===== config.mk =====
export PLATFORM = ihp-sg13g2
export DESIGN_NAME = shiftreg_cfg_sequencer
export DESIGN_NICKNAME = d
export VERILOG_FILES = /design/src/rtl/shiftreg_cfg_sequencer.sv
export SDC_FILE = /design/constraint.sdc
export NUM_CORES = 1
export LEC_CHECK = 0
export ABC_CLOCK_PERIOD_IN_PS = 1500
export BUFFER_PORTS_ARGS = -buffer_cell sg13g2_buf_2
export CAP_MARGIN = 20
export CELL_PAD_IN_SITES_DETAIL_PLACEMENT = 2
export CELL_PAD_IN_SITES_GLOBAL_PLACEMENT = 2
export CORE_MARGIN = 18
export CORE_UTILIZATION = 37
export CTS_CLUSTER_SIZE = 4
export DETAILED_ROUTE_END_ITERATION = 10
export MAX_ROUTING_LAYER = Metal4
export PLACE_DENSITY_LB_ADDON = 0.1
export RECOVER_POWER = 25
export SYNTH_ARGS = -nofsm -noshare
export SYNTH_HDL_FRONTEND = slang
export SYNTH_SLANG_ARGS = --single-unit

===== constraint.sdc =====
create_clock -name CLK -period 1.5 [get_ports CLK]
set_input_delay 0.45 -clock CLK [delete_from_list [all_inputs] [get_ports CLK]]
set_output_delay 0.45 -clock CLK [all_outputs]
set_load 0.1 [all_outputs]

===== src/rtl/shiftreg_cfg_sequencer.sv =====
// Serial loader and arbiter for the static and dynamic config shift registers.
// One word at a time: capture, select, shift MSB-first, latch, then settle.
module shiftreg_cfg_sequencer #(
  parameter int SIZESRSTAT = 88,
  parameter int SIZESRDYN  = 16,
  parameter int N_SETUP    = 8,
  parameter int N_HOLD     = 128
) (
  input  logic                  CLK,
  input  logic                  RST,
  input  logic                  stat_req,
  input  logic [SIZESRSTAT-1:0] stat_data,
  output logic                  stat_ack,
  input  logic                  dyn_req,
  input  logic [SIZESRDYN-1:0]  dyn_data,
  output logic                  dyn_ack,
  output logic                  sel_stat,
  output logic                  sel_dyn,
  output logic                  sr_sdata,
  output logic                  sr_shift_en,
  output logic                  sr_latch,
  output logic                  busy,
  output logic                  done,
  output logic                  stat_loaded
);

  localparam int MAXA = (SIZESRSTAT > N_SETUP) ? SIZESRSTAT : N_SETUP;
  localparam int MAXV = (MAXA > N_HOLD) ? MAXA : N_HOLD;
  localparam int CW   = $clog2(MAXV + 1);

  localparam logic [CW-1:0] SETUP_LAST = CW'(N_SETUP - 1);
  localparam logic [CW-1:0] STAT_LAST  = CW'(SIZESRSTAT - 1);
  localparam logic [CW-1:0] DYN_LAST   = CW'(SIZESRDYN - 1);
  localparam logic [CW-1:0] HOLD_LAST  = CW'(N_HOLD - 1);

  typedef enum logic [2:0] {
    S_IDLE,
    S_SETUP,
    S_SHIFT,
    S_LATCH,
    S_HOLD
  } state_t;

  state_t                state_q, state_d;
  logic [CW-1:0]         cnt_q, cnt_d;
  logic [SIZESRSTAT-1:0] shadow_q, shadow_d;
  logic                  gnt_stat_q, gnt_stat_d;
  logic                  fin_q, fin_d;
  logic                  stat_loaded_q, stat_loaded_d;

  logic stat_ack_q, stat_ack_d;
  logic dyn_ack_q, dyn_ack_d;
  logic sel_stat_q, sel_stat_d;
  logic sel_dyn_q, sel_dyn_d;
  logic sdata_q, sdata_d;
  logic shift_en_q, shift_en_d;
  logic latch_q, latch_d;
  logic busy_q, busy_d;
  logic done_q, done_d;

  logic loaded_eff;
  logic win_stat;
  logic active;
  logic [CW-1:0] shift_last;

  // Arbitration: static-first until a static word lands, then alternate.
  always_comb begin
    loaded_eff = stat_loaded_q | (fin_q & gnt_stat_q);
    win_stat   = stat_req;
    if (loaded_eff && stat_req && dyn_req) begin
      win_stat = ~gnt_stat_q;
    end
  end

  // Next-state, counters, shadow register and registered-output decode.
  always_comb begin
    state_d       = state_q;
    cnt_d         = cnt_q;
    shadow_d      = shadow_q;
    gnt_stat_d    = gnt_stat_q;
    fin_d         = 1'b0;
    stat_loaded_d = loaded_eff;
    stat_ack_d    = 1'b0;
    dyn_ack_d     = 1'b0;
    shift_last    = gnt_stat_q ? STAT_LAST : DYN_LAST;

    unique case (state_q)
      S_IDLE: begin
        if (stat_req || dyn_req) begin
          state_d    = S_SETUP;
          cnt_d      = '0;
          gnt_stat_d = win_stat;
          if (win_stat) begin
            shadow_d   = stat_data;
            stat_ack_d = 1'b1;
          end else begin
            shadow_d = '0;
            shadow_d[SIZESRSTAT-1 -: SIZESRDYN] = dyn_data;
            dyn_ack_d = 1'b1;
          end
        end
      end
      S_SETUP: begin
        if (cnt_q == SETUP_LAST) begin
          state_d = S_SHIFT;
          cnt_d   = '0;
        end else begin
          cnt_d = cnt_q + CW'(1);
        end
      end
      S_SHIFT: begin
        shadow_d = shadow_q << 1;
        if (cnt_q == shift_last) begin
          state_d = S_LATCH;
          cnt_d   = '0;
        end else begin
          cnt_d = cnt_q + CW'(1);
        end
      end
      S_LATCH: begin
        state_d = S_HOLD;
        cnt_d   = '0;
      end
      S_HOLD: begin
        if (cnt_q == HOLD_LAST) begin
          state_d = S_IDLE;
          cnt_d   = '0;
          fin_d   = 1'b1;
        end else begin
          cnt_d = cnt_q + CW'(1);
        end
      end
      default: begin
        state_d = S_IDLE;
        cnt_d   = '0;
      end
    endcase

    active     = (state_q == S_SETUP) ||
                 (state_q == S_SHIFT) ||
                 (state_q == S_LATCH);
    sel_stat_d = active & gnt_stat_q;
    sel_dyn_d  = active & ~gnt_stat_q;
    sdata_d    = ((state_q == S_SETUP) ||
                  (state_q == S_SHIFT)) &
                 shadow_q[SIZESRSTAT-1];
    shift_en_d = (state_q == S_SHIFT);
    latch_d    = (state_q == S_LATCH);
    busy_d     = (state_q != S_IDLE);
    done_d     = fin_q;
  end

  // State and output registers with synchronous abort on reset.
  always_ff @(posedge CLK) begin
    if (RST) begin
      state_q       <= S_IDLE;
      cnt_q         <= '0;
      shadow_q      <= '0;
      gnt_stat_q    <= 1'b0;
      fin_q         <= 1'b0;
      stat_loaded_q <= 1'b0;
      stat_ack_q    <= 1'b0;
      dyn_ack_q     <= 1'b0;
      sel_stat_q    <= 1'b0;
      sel_dyn_q     <= 1'b0;
      sdata_q       <= 1'b0;
      shift_en_q    <= 1'b0;
      latch_q       <= 1'b0;
      busy_q        <= 1'b0;
      done_q        <= 1'b0;
    end else begin
      state_q       <= state_d;
      cnt_q         <= cnt_d;
      shadow_q      <= shadow_d;
      gnt_stat_q    <= gnt_stat_d;
      fin_q         <= fin_d;
      stat_loaded_q <= stat_loaded_d;
      stat_ack_q    <= stat_ack_d;
      dyn_ack_q     <= dyn_ack_d;
      sel_stat_q    <= sel_stat_d;
      sel_dyn_q     <= sel_dyn_d;
      sdata_q       <= sdata_d;
      shift_en_q    <= shift_en_d;
      latch_q       <= latch_d;
      busy_q        <= busy_d;
      done_q        <= done_d;
    end
  end

  assign stat_ack    = stat_ack_q;
  assign dyn_ack     = dyn_ack_q;
  assign sel_stat    = sel_stat_q;
  assign sel_dyn     = sel_dyn_q;
  assign sr_sdata    = sdata_q;
  assign sr_shift_en = shift_en_q;
  assign sr_latch    = latch_q;
  assign busy        = busy_q;
  assign done        = done_q;
  assign stat_loaded = stat_loaded_q;

endmodule


===== ihp-sg13g2_excerpts/config.mk =====
# From ihp-sg13g2/config.mk (excerpt)
# The design's config.mk overrides what is set with ?=.
export DONT_USE_CELLS += \
sg13g2_lgcp_1 \
sg13g2_sighold \
sg13g2_slgcp_1 \
sg13g2_dfrbp_2
export MIN_ROUTING_LAYER    ?= Metal2
export MAX_ROUTING_LAYER    ?= Metal5

===== ihp-sg13g2_excerpts/tech.lef =====
# From ihp-sg13g2/lef/sg13g2_tech.lef (excerpt)
LAYER Metal2
  TYPE ROUTING ;
  DIRECTION VERTICAL ;
  PITCH 0.48 ;
  WIDTH 0.20 ;
END Metal2
LAYER Metal3
  TYPE ROUTING ;
  DIRECTION HORIZONTAL ;
  PITCH 0.42 ;
  WIDTH 0.20 ;
END Metal3
LAYER Metal4
  TYPE ROUTING ;
  DIRECTION VERTICAL ;
  PITCH 0.48 ;
  WIDTH 0.20 ;
END Metal4
LAYER Metal5
  TYPE ROUTING ;
  DIRECTION HORIZONTAL ;
  PITCH 0.42 ;
  WIDTH 0.20 ;
END Metal5
# From ihp-sg13g2/lef/sg13g2_stdcell.lef (excerpt)
SITE CoreSite
  CLASS CORE ;
  SIZE 0.48 BY 3.78 ;
END CoreSite

===== ihp-sg13g2_excerpts/setRC.tcl =====
# From ihp-sg13g2/setRC.tcl (excerpt)
# kohm/um and pF/um, for estimates until the routed wires are extracted.
set_layer_rc -layer Metal2 -resistance 2.53519E-03 -capacitance 1.69121E-04
set_layer_rc -layer Metal3 -resistance 1.54329E-03 -capacitance 1.82832E-04
set_layer_rc -layer Metal4 -resistance 6.31424E-04 -capacitance 1.66454E-04
set_layer_rc -layer Metal5 -resistance 6.84051E-04 -capacitance 8.57431E-05
set_wire_rc -signal -resistance 2.07259E-03 -capacitance 1.73072E-04
set_wire_rc -clock -resistance 2.48603E-03 -capacitance 1.44812E-04

===== ihp-sg13g2_excerpts/cells.lib =====
/* An excerpt, not the whole library; the values are those that the flow read. It holds, for a
   selection of cell families, the type with the most instances after synthesis. Some cells of the
   worst setup path after layout are included. Some of that path's arcs have their delay table, in
   full. Where several tables fit an arc's edges, the slowest sets its delay; tables that set no
   delay on this path are left out. Everything else is left out. */
/* ihp-sg13g2/lib/sg13g2_stdcell_typ_1p20V_25C.lib */
library (sg13g2_stdcell_typ_1p20V_25C) {
  delay_model : table_lookup;
  capacitive_load_unit (1,pf);
  leakage_power_unit : "1pW";
  time_unit : "1ns";
  voltage_unit : "1V";
  input_threshold_pct_fall : 50;
  input_threshold_pct_rise : 50;
  nom_temperature : 25;
  nom_voltage : 1.2;
  output_threshold_pct_fall : 50;
  output_threshold_pct_rise : 50;
  slew_lower_threshold_pct_fall : 20;
  slew_lower_threshold_pct_rise : 20;
  slew_upper_threshold_pct_fall : 80;
  slew_upper_threshold_pct_rise : 80;
  operating_conditions (sg13g2_stdcell_typ_1p20V_25C) {
    process : 1;
    temperature : 25;
    voltage : 1.2;
  }
  lu_table_template (TIMING_DELAY_7x7ds1) {
    variable_1 : input_net_transition;
    variable_2 : total_output_net_capacitance;
  }
  cell (sg13g2_a21o_1) {
    area : 12.7008;
    pin (X) {
      direction : "output";
      function : "((A1*A2)+B1)";
      timing () {
        related_pin : "B1";
        timing_sense : positive_unate;
        timing_type : combinational;
        when : "(A1 * !A2)";
        cell_rise (TIMING_DELAY_7x7ds1) {
          index_1 ("0.0186, 0.0966, 0.174, 0.3294, 0.6408, 1.263, 2.5074");
          index_2 ("0.001, 0.0234, 0.039, 0.0648, 0.108, 0.18, 0.3");
          values ( \
            "0.0528939, 0.119182, 0.162454, 0.234033, 0.353477, 0.552233, 0.883901", \
            "0.0869486, 0.154797, 0.198204, 0.269648, 0.389098, 0.588219, 0.919637", \
            "0.1082, 0.178382, 0.221807, 0.293328, 0.412742, 0.611809, 0.94361", \
            "0.137853, 0.21279, 0.256154, 0.327663, 0.447181, 0.64617, 0.977618", \
            "0.178423, 0.263195, 0.306937, 0.377996, 0.497731, 0.696729, 1.02797", \
            "0.22932, 0.331993, 0.376173, 0.446838, 0.56613, 0.765371, 1.09687", \
            "0.294517, 0.42102, 0.470715, 0.5439, 0.663556, 0.86313, 1.19448" \
          );
        }
      }
    }
    pin (A1) {
      direction : "input";
      capacitance : 0.00271758;
    }
    pin (A2) {
      direction : "input";
      capacitance : 0.00280734;
    }
    pin (B1) {
      direction : "input";
      capacitance : 0.00263163;
    }
  }
  cell (sg13g2_a22oi_1) {
    area : 10.8486;
    cell_leakage_power : 138.865;
    pin (Y) {
      direction : "output";
      function : "!((A1*A2)+(B1*B2))";
    }
    pin (A1) {
      direction : "input";
      capacitance : 0.00310361;
    }
    pin (A2) {
      direction : "input";
      capacitance : 0.00309569;
    }
    pin (B1) {
      direction : "input";
      capacitance : 0.00303787;
    }
    pin (B2) {
      direction : "input";
      capacitance : 0.00301539;
    }
  }
  cell (sg13g2_dfrbpq_1) {
    area : 48.9888;
    cell_leakage_power : 510.516;
    pin (Q) {
      direction : "output";
      function : "IQ";
      timing () {
        related_pin : "CLK";
        timing_sense : non_unate;
        timing_type : rising_edge;
        cell_rise (TIMING_DELAY_7x7ds1) {
          index_1 ("0.0186, 0.0966, 0.174, 0.3294, 0.6408, 1.263, 2.5074");
          index_2 ("0.001, 0.0234, 0.039, 0.0648, 0.108, 0.18, 0.3");
          values ( \
            "0.156312, 0.221556, 0.264872, 0.336742, 0.456284, 0.655461, 0.98727", \
            "0.193883, 0.259702, 0.303134, 0.374646, 0.494267, 0.693571, 1.02603", \
            "0.219552, 0.28525, 0.328671, 0.400172, 0.519756, 0.718981, 1.05283", \
            "0.258003, 0.323679, 0.367198, 0.438686, 0.558207, 0.75734, 1.0894", \
            "0.313349, 0.378983, 0.422406, 0.494019, 0.613563, 0.812697, 1.14462", \
            "0.389671, 0.455303, 0.498808, 0.570266, 0.689911, 0.889149, 1.22102", \
            "0.492522, 0.55849, 0.601935, 0.673454, 0.793027, 0.992345, 1.32417" \
          );
        }
      }
    }
    pin (CLK) {
      direction : "input";
      capacitance : 0.00276968;
    }
    pin (D) {
      direction : "input";
      capacitance : 0.00141962;
    }
    pin (RESET_B) {
      direction : "input";
      capacitance : 0.00508666;
    }
    ff (IQ,IQN) {
      clear : "RESET_B'";
      clocked_on : "CLK";
      next_state : "D";
    }
  }
  cell (sg13g2_nand3_1) {
    area : 9.072;
    cell_leakage_power : 87.1848;
    pin (Y) {
      direction : "output";
      function : "!(A*B*C)";
    }
    pin (A) {
      direction : "input";
      capacitance : 0.00287977;
    }
    pin (B) {
      direction : "input";
      capacitance : 0.00300949;
    }
    pin (C) {
      direction : "input";
      capacitance : 0.00297917;
    }
  }
  cell (sg13g2_o21ai_1) {
    area : 9.072;
    cell_leakage_power : 126.64;
    pin (Y) {
      direction : "output";
      function : "!((A1+A2)*B1)";
    }
    pin (A1) {
      direction : "input";
      capacitance : 0.00337155;
    }
    pin (A2) {
      direction : "input";
      capacitance : 0.0033406;
    }
    pin (B1) {
      direction : "input";
      capacitance : 0.00320963;
    }
  }
}

# The excerpt's cells in the synthesized netlist
[synth_cells_by_type]
columns = ["cell_type", "n", "area_um2"]
rows = [
  ["dfrbpq_1", 111, 5437.8],
  ["o21ai_1", 92, 834.6],
  ["a22oi_1", 74, 802.8],
  ["nand3_1", 50, 453.6],
  ["a21o_1", 19, 241.3],
  ["other types (30)", 214, 2101.1],
  ["total", 560, 9871.2],
]

# Cell delays on the worst setup path of the routed design
# Extracted parasitics: loads include the wires, and delays are computed at the effective capacitance, not at the whole load.
[layout_path_start]
kind = "reg2reg"
launch_clock_arrival_ns = 0.2989
[layout_path_arcs]
columns = ["cell_type", "pins", "edge_in_out", "wire_delay_in_ns", "input_transition_ns", "fanout", "load_pF", "arc_delay_ns", "t_out_ns"]
rows = [
  ["dfrbpq_1", "CLK -> Q", "rise -> rise", 0.0000, 0.0300, 6, 0.0283, 0.2406, 0.5395],
  ["or2_1", "A -> X", "rise -> rise", 0.0002, 0.1204, 6, 0.0354, 0.2011, 0.7408],
  ["buf_1", "A -> X", "rise -> rise", 0.0004, 0.1494, 8, 0.0443, 0.2217, 0.9628],
  ["buf_1", "A -> X", "rise -> rise", 0.0006, 0.1856, 8, 0.0437, 0.2293, 1.1927],
  ["o21ai_1", "A1 -> Y", "rise -> fall", 0.0008, 0.1833, 1, 0.0073, 0.1242, 1.3178],
  ["a21oi_1", "A1 -> Y", "fall -> rise", 0.0001, 0.0769, 1, 0.0081, 0.1093, 1.4271],
  ["a21o_1", "B1 -> X", "rise -> rise", 0.0001, 0.1024, 1, 0.0037, 0.0967, 1.5239],
]
[layout_capture]
arrival_ns = 1.5240
required_time_ns = 1.6854
setup_slack_ns = 0.1615

==> metrics.csv <==
metric,value,unit
crit-path cells,or2_1 -> buf_1 -> buf_1 -> o21ai_1 -> a21oi_1 -> a21o_1,
Worst Path Buf+Inv,2,
Max Slew Vio Count,0,
sequential cell area,5438,µm²
flop-to-flop setup slack,160,ps
clock net sink count,111,
number of I/O port buffers,117,
synthesized area per cell,17.63,µm²
vias in the first global route,5265,
Cell Rows,42,
sequential share of the synthesized area,55.09,%
CTS tree,done,
clock latency on the worst-skew pair,300,ps
Design Power,0.007364,W
CP Data Required Time,1690,ps
Via density,5.621,
largest net degree at the start of global routing,17,
"Endpoint, Worst Hold",sr_sdata,
post-route cell area,12790,µm²
H-tree lvl count,4,
Yosys reg bits,111,
initial antenna violation count,0,
Die W,199.4,µm
DRT iter0 DRCs,178,
post-layout minimum cycle time,1339,ps
Critical Path Most Common Cell,buf_1,
Layout Area Growth over Synthesis,29.53,%
post-route ant nets,0,
Routed WL per cell,27.63,µm
Die Y,199.4,µm
Crit-path slowest cell,dfrbpq_1,
All-Layer GR Usage,10.96,%
fin crit share,89.23,%
first-pass GRT wire length,36090,µm
Hold Startpoint,shadow_q[87],
# diodes,0,
status,"finished, violations left",
Metal3 wire length,9682,µm
max-fanout violation count,1,
worst slew pin tran,426.6,ps
count of cell types in the netlist,35,
max-cap viol count,0,
n_taps,0,
Fillers,1671,
vias after detailed routing,4705,
Peak VDD IR,6943,µV
Post-route DRC,0,
Max Used Layer,Metal4,
RR Startpoint,state_q[2],
worst-path fanout max,8,
# resized after CTS,0,
worst relative slew slack,82.99,%
Layout Skew,4.291,ps
grt ovf,0,
mapped cell area,9874,µm²
DRT Metal2 WL,13310,µm
CTS Hold Bufs,0,
hpwl dp,18460,µm
Max Freq,747.1,MHz
synth warn,1,
setup tns final,0,ps
startpoint types,flip-flop,
"Reg clk slew, reported paths",30,ps
DRT Pass-1 Iters,4,
final net count,946,
FF-to-FF End,shadow_q[77],
Placed Instances,815,
setup violation total in the final timing report,0,
slowest cell delay on critical path,240,ps
Hold Path Depth,1,
Starting Density,38.22,%
Synth Instances,560,
worst hold path type,flip-flop to flip-flop,
Placed Area,12020,µm²
Die ar.,39740,µm²
clock root buffer,buf_8,
wire length on Metal4,139,µm
final hold vios,0,
num ports,118,
Post-Layout Cell Count,837,
"wirelength, routed",23130,µm
Critical Path Sink Type,flip-flop,
Setup CP Type,flip-flop to flip-flop,
static leakage,866.1,nW
Worst Path Arrival,1520,ps
routability congestion estimate,0.6623,
Clock Path Buffers,2,
failing checks,fanout limit,
pwr/cell area,575.8,nW/µm²
share of cells above drive strength 1,18.88,%
area occupied by multi-input gates,3625,µm²
CTS Buf Count,17,
CORE AREA,25830,µm²
Worst Reg-to-Reg Cells,6,
RSZ-0062 raised after global routing,false,
Worst path top cell family by delay,buffers and inverters,
metrics by stage:
step | setup slack [ps] | util, % | hold WS (ps)
5_1_grt | 64.15 | 49.51 | 294.0
2_1_floorplan | 198.0 | - | 259.9
4_1_cts | 48.80 | 49.45 | 290.7
6_report | 161.5 | 49.51 | 297.8
3_3_place_gp | 59.08 | 46.52 | 289.7
3_5_place_dp | -13.24 | 46.52 | 295.2
placed cells by master (no fill, tap or decap), drive strengths merged, types with 6 or more instances in the layout:
master	synthesis	final
nand2	10	10
a21oi	31	31
tiehi	1	111
nor3	6	6
dfrbpq	111	111
a22oi	74	74
a21o	19	19
nand3	50	50
inv	47	48
or3	9	9
nor2	12	12
mux2	16	16
buf	51	217
o21ai	92	92
nor2b	7	7
flip-flops by register name, summed over array words and instances (netlist names):
name / flops
busy: 1
cnt_q: 8
done: 1
done_d: 1
dyn_ack: 1
gnt_stat_q: 1
sel_dyn: 1
sel_stat: 1
shadow_q: 88
sr_latch: 1
sr_sdata: 1
sr_shift_en: 1
stat_ack: 1
stat_loaded: 1
state_q: 3
final cells by class:
class                      instances  area share [%]
clock inverter                     1         0.04256
sequential                       111           42.52
timing repair buffer             200           14.94
multi-input combinational        350           28.34
inverter                          47           2.000
clock buffer                      17           5.859
tie                              111           6.299
synthesized netlist by cell type:
cell type,instances,area [µm²]
nor2b_2,1,12.70
or4_1,1,14.52
nor3_1,3,27.22
xor2_1,1,14.52
or2_1,2,18.14
nand2_2,2,21.77
tiehi,1,7.258
nand3b_1,1,12.70
nor3_2,3,48.99
dfrbpq_1,111,5438
and2_1,4,36.29
nor2_1,10,72.58
nor2b_1,6,54.43
buf_8,5,117.9
inv_1,47,255.8
nor4_2,1,21.77
a221oi_1,3,43.55
nand4_1,1,10.89
nor4_1,3,32.66
buf_2,29,263.1
or3_1,9,114.3
a22oi_1,74,802.8
mux2_1,16,290.3
and3_1,1,12.70
nand3_1,50,453.6
o21ai_1,92,834.6
nor2_2,2,21.77
buf_1,12,87.09
buf_4,5,72.58
a21o_1,19,241.3
a21oi_1,30,272.2
xnor2_1,3,43.55
a21oi_2,1,14.52
nand2b_1,3,27.22
nand2_1,8,58.06
where the power goes:
group / total, W / switching [W] / internal [W]
registers: 0.00429 / 0.0000598 / 0.00423
clock network: 0.00243 / 0.000831 / 0.00160
logic: 0.000643 / 0.000373 / 0.000270
total: 0.00736 / 0.00126 / 0.00610
kinds of logic after synthesis:
group / Yosys count / synth area share (%)
flip-flops: 111 / 55.09
multiplexers: 16 / 2.941
AO/OA/AOI/OAI: 219 / 22.38
XOR/XNOR: 4 / 0.5882
other: 1 / 0.07352
AND/OR/NAND/NOR: 111 / 10.86
buffers and inverters: 98 / 8.069
worst reg2reg max path: cells and delay by family (launching register included):
kind / cells / stage delay [ps]
compound gates: 3 / 340
buf+inv: 2 / 450
flops: 1 / 240
simple gates: 1 / 200
worst max path at each step:
stage	cells after the start	slack, ps	startpoint	end
finish	6	160	state_q[2]	shadow_q[77]
global route	7	60	state_q[2]	shadow_q[21]
CTS	5	50	state_q[2]	shadow_q[63]
detailed placement	6	-10	dyn_req	shadow_q[63]
global placement	6	60	dyn_req	shadow_q[63]
floorplan	5	200	stat_loaded	shadow_q[80]
per-layer routing:
metal / global-route usage [%] / vias to the layer above
Metal4: 0.03347 / 0
Metal1: - / 2545
Metal5: - / -
Metal2: 20.59 / 2131
Metal3: 11.98 / 29
what timing repair did:
action                                 in CTS  in global routing
setup endpoints to repair                   0                  6
endpoints found under the hold margin       0                  0
setup buffers                               0                  4
No activity file was read; power rests on OpenSTA's default activity.
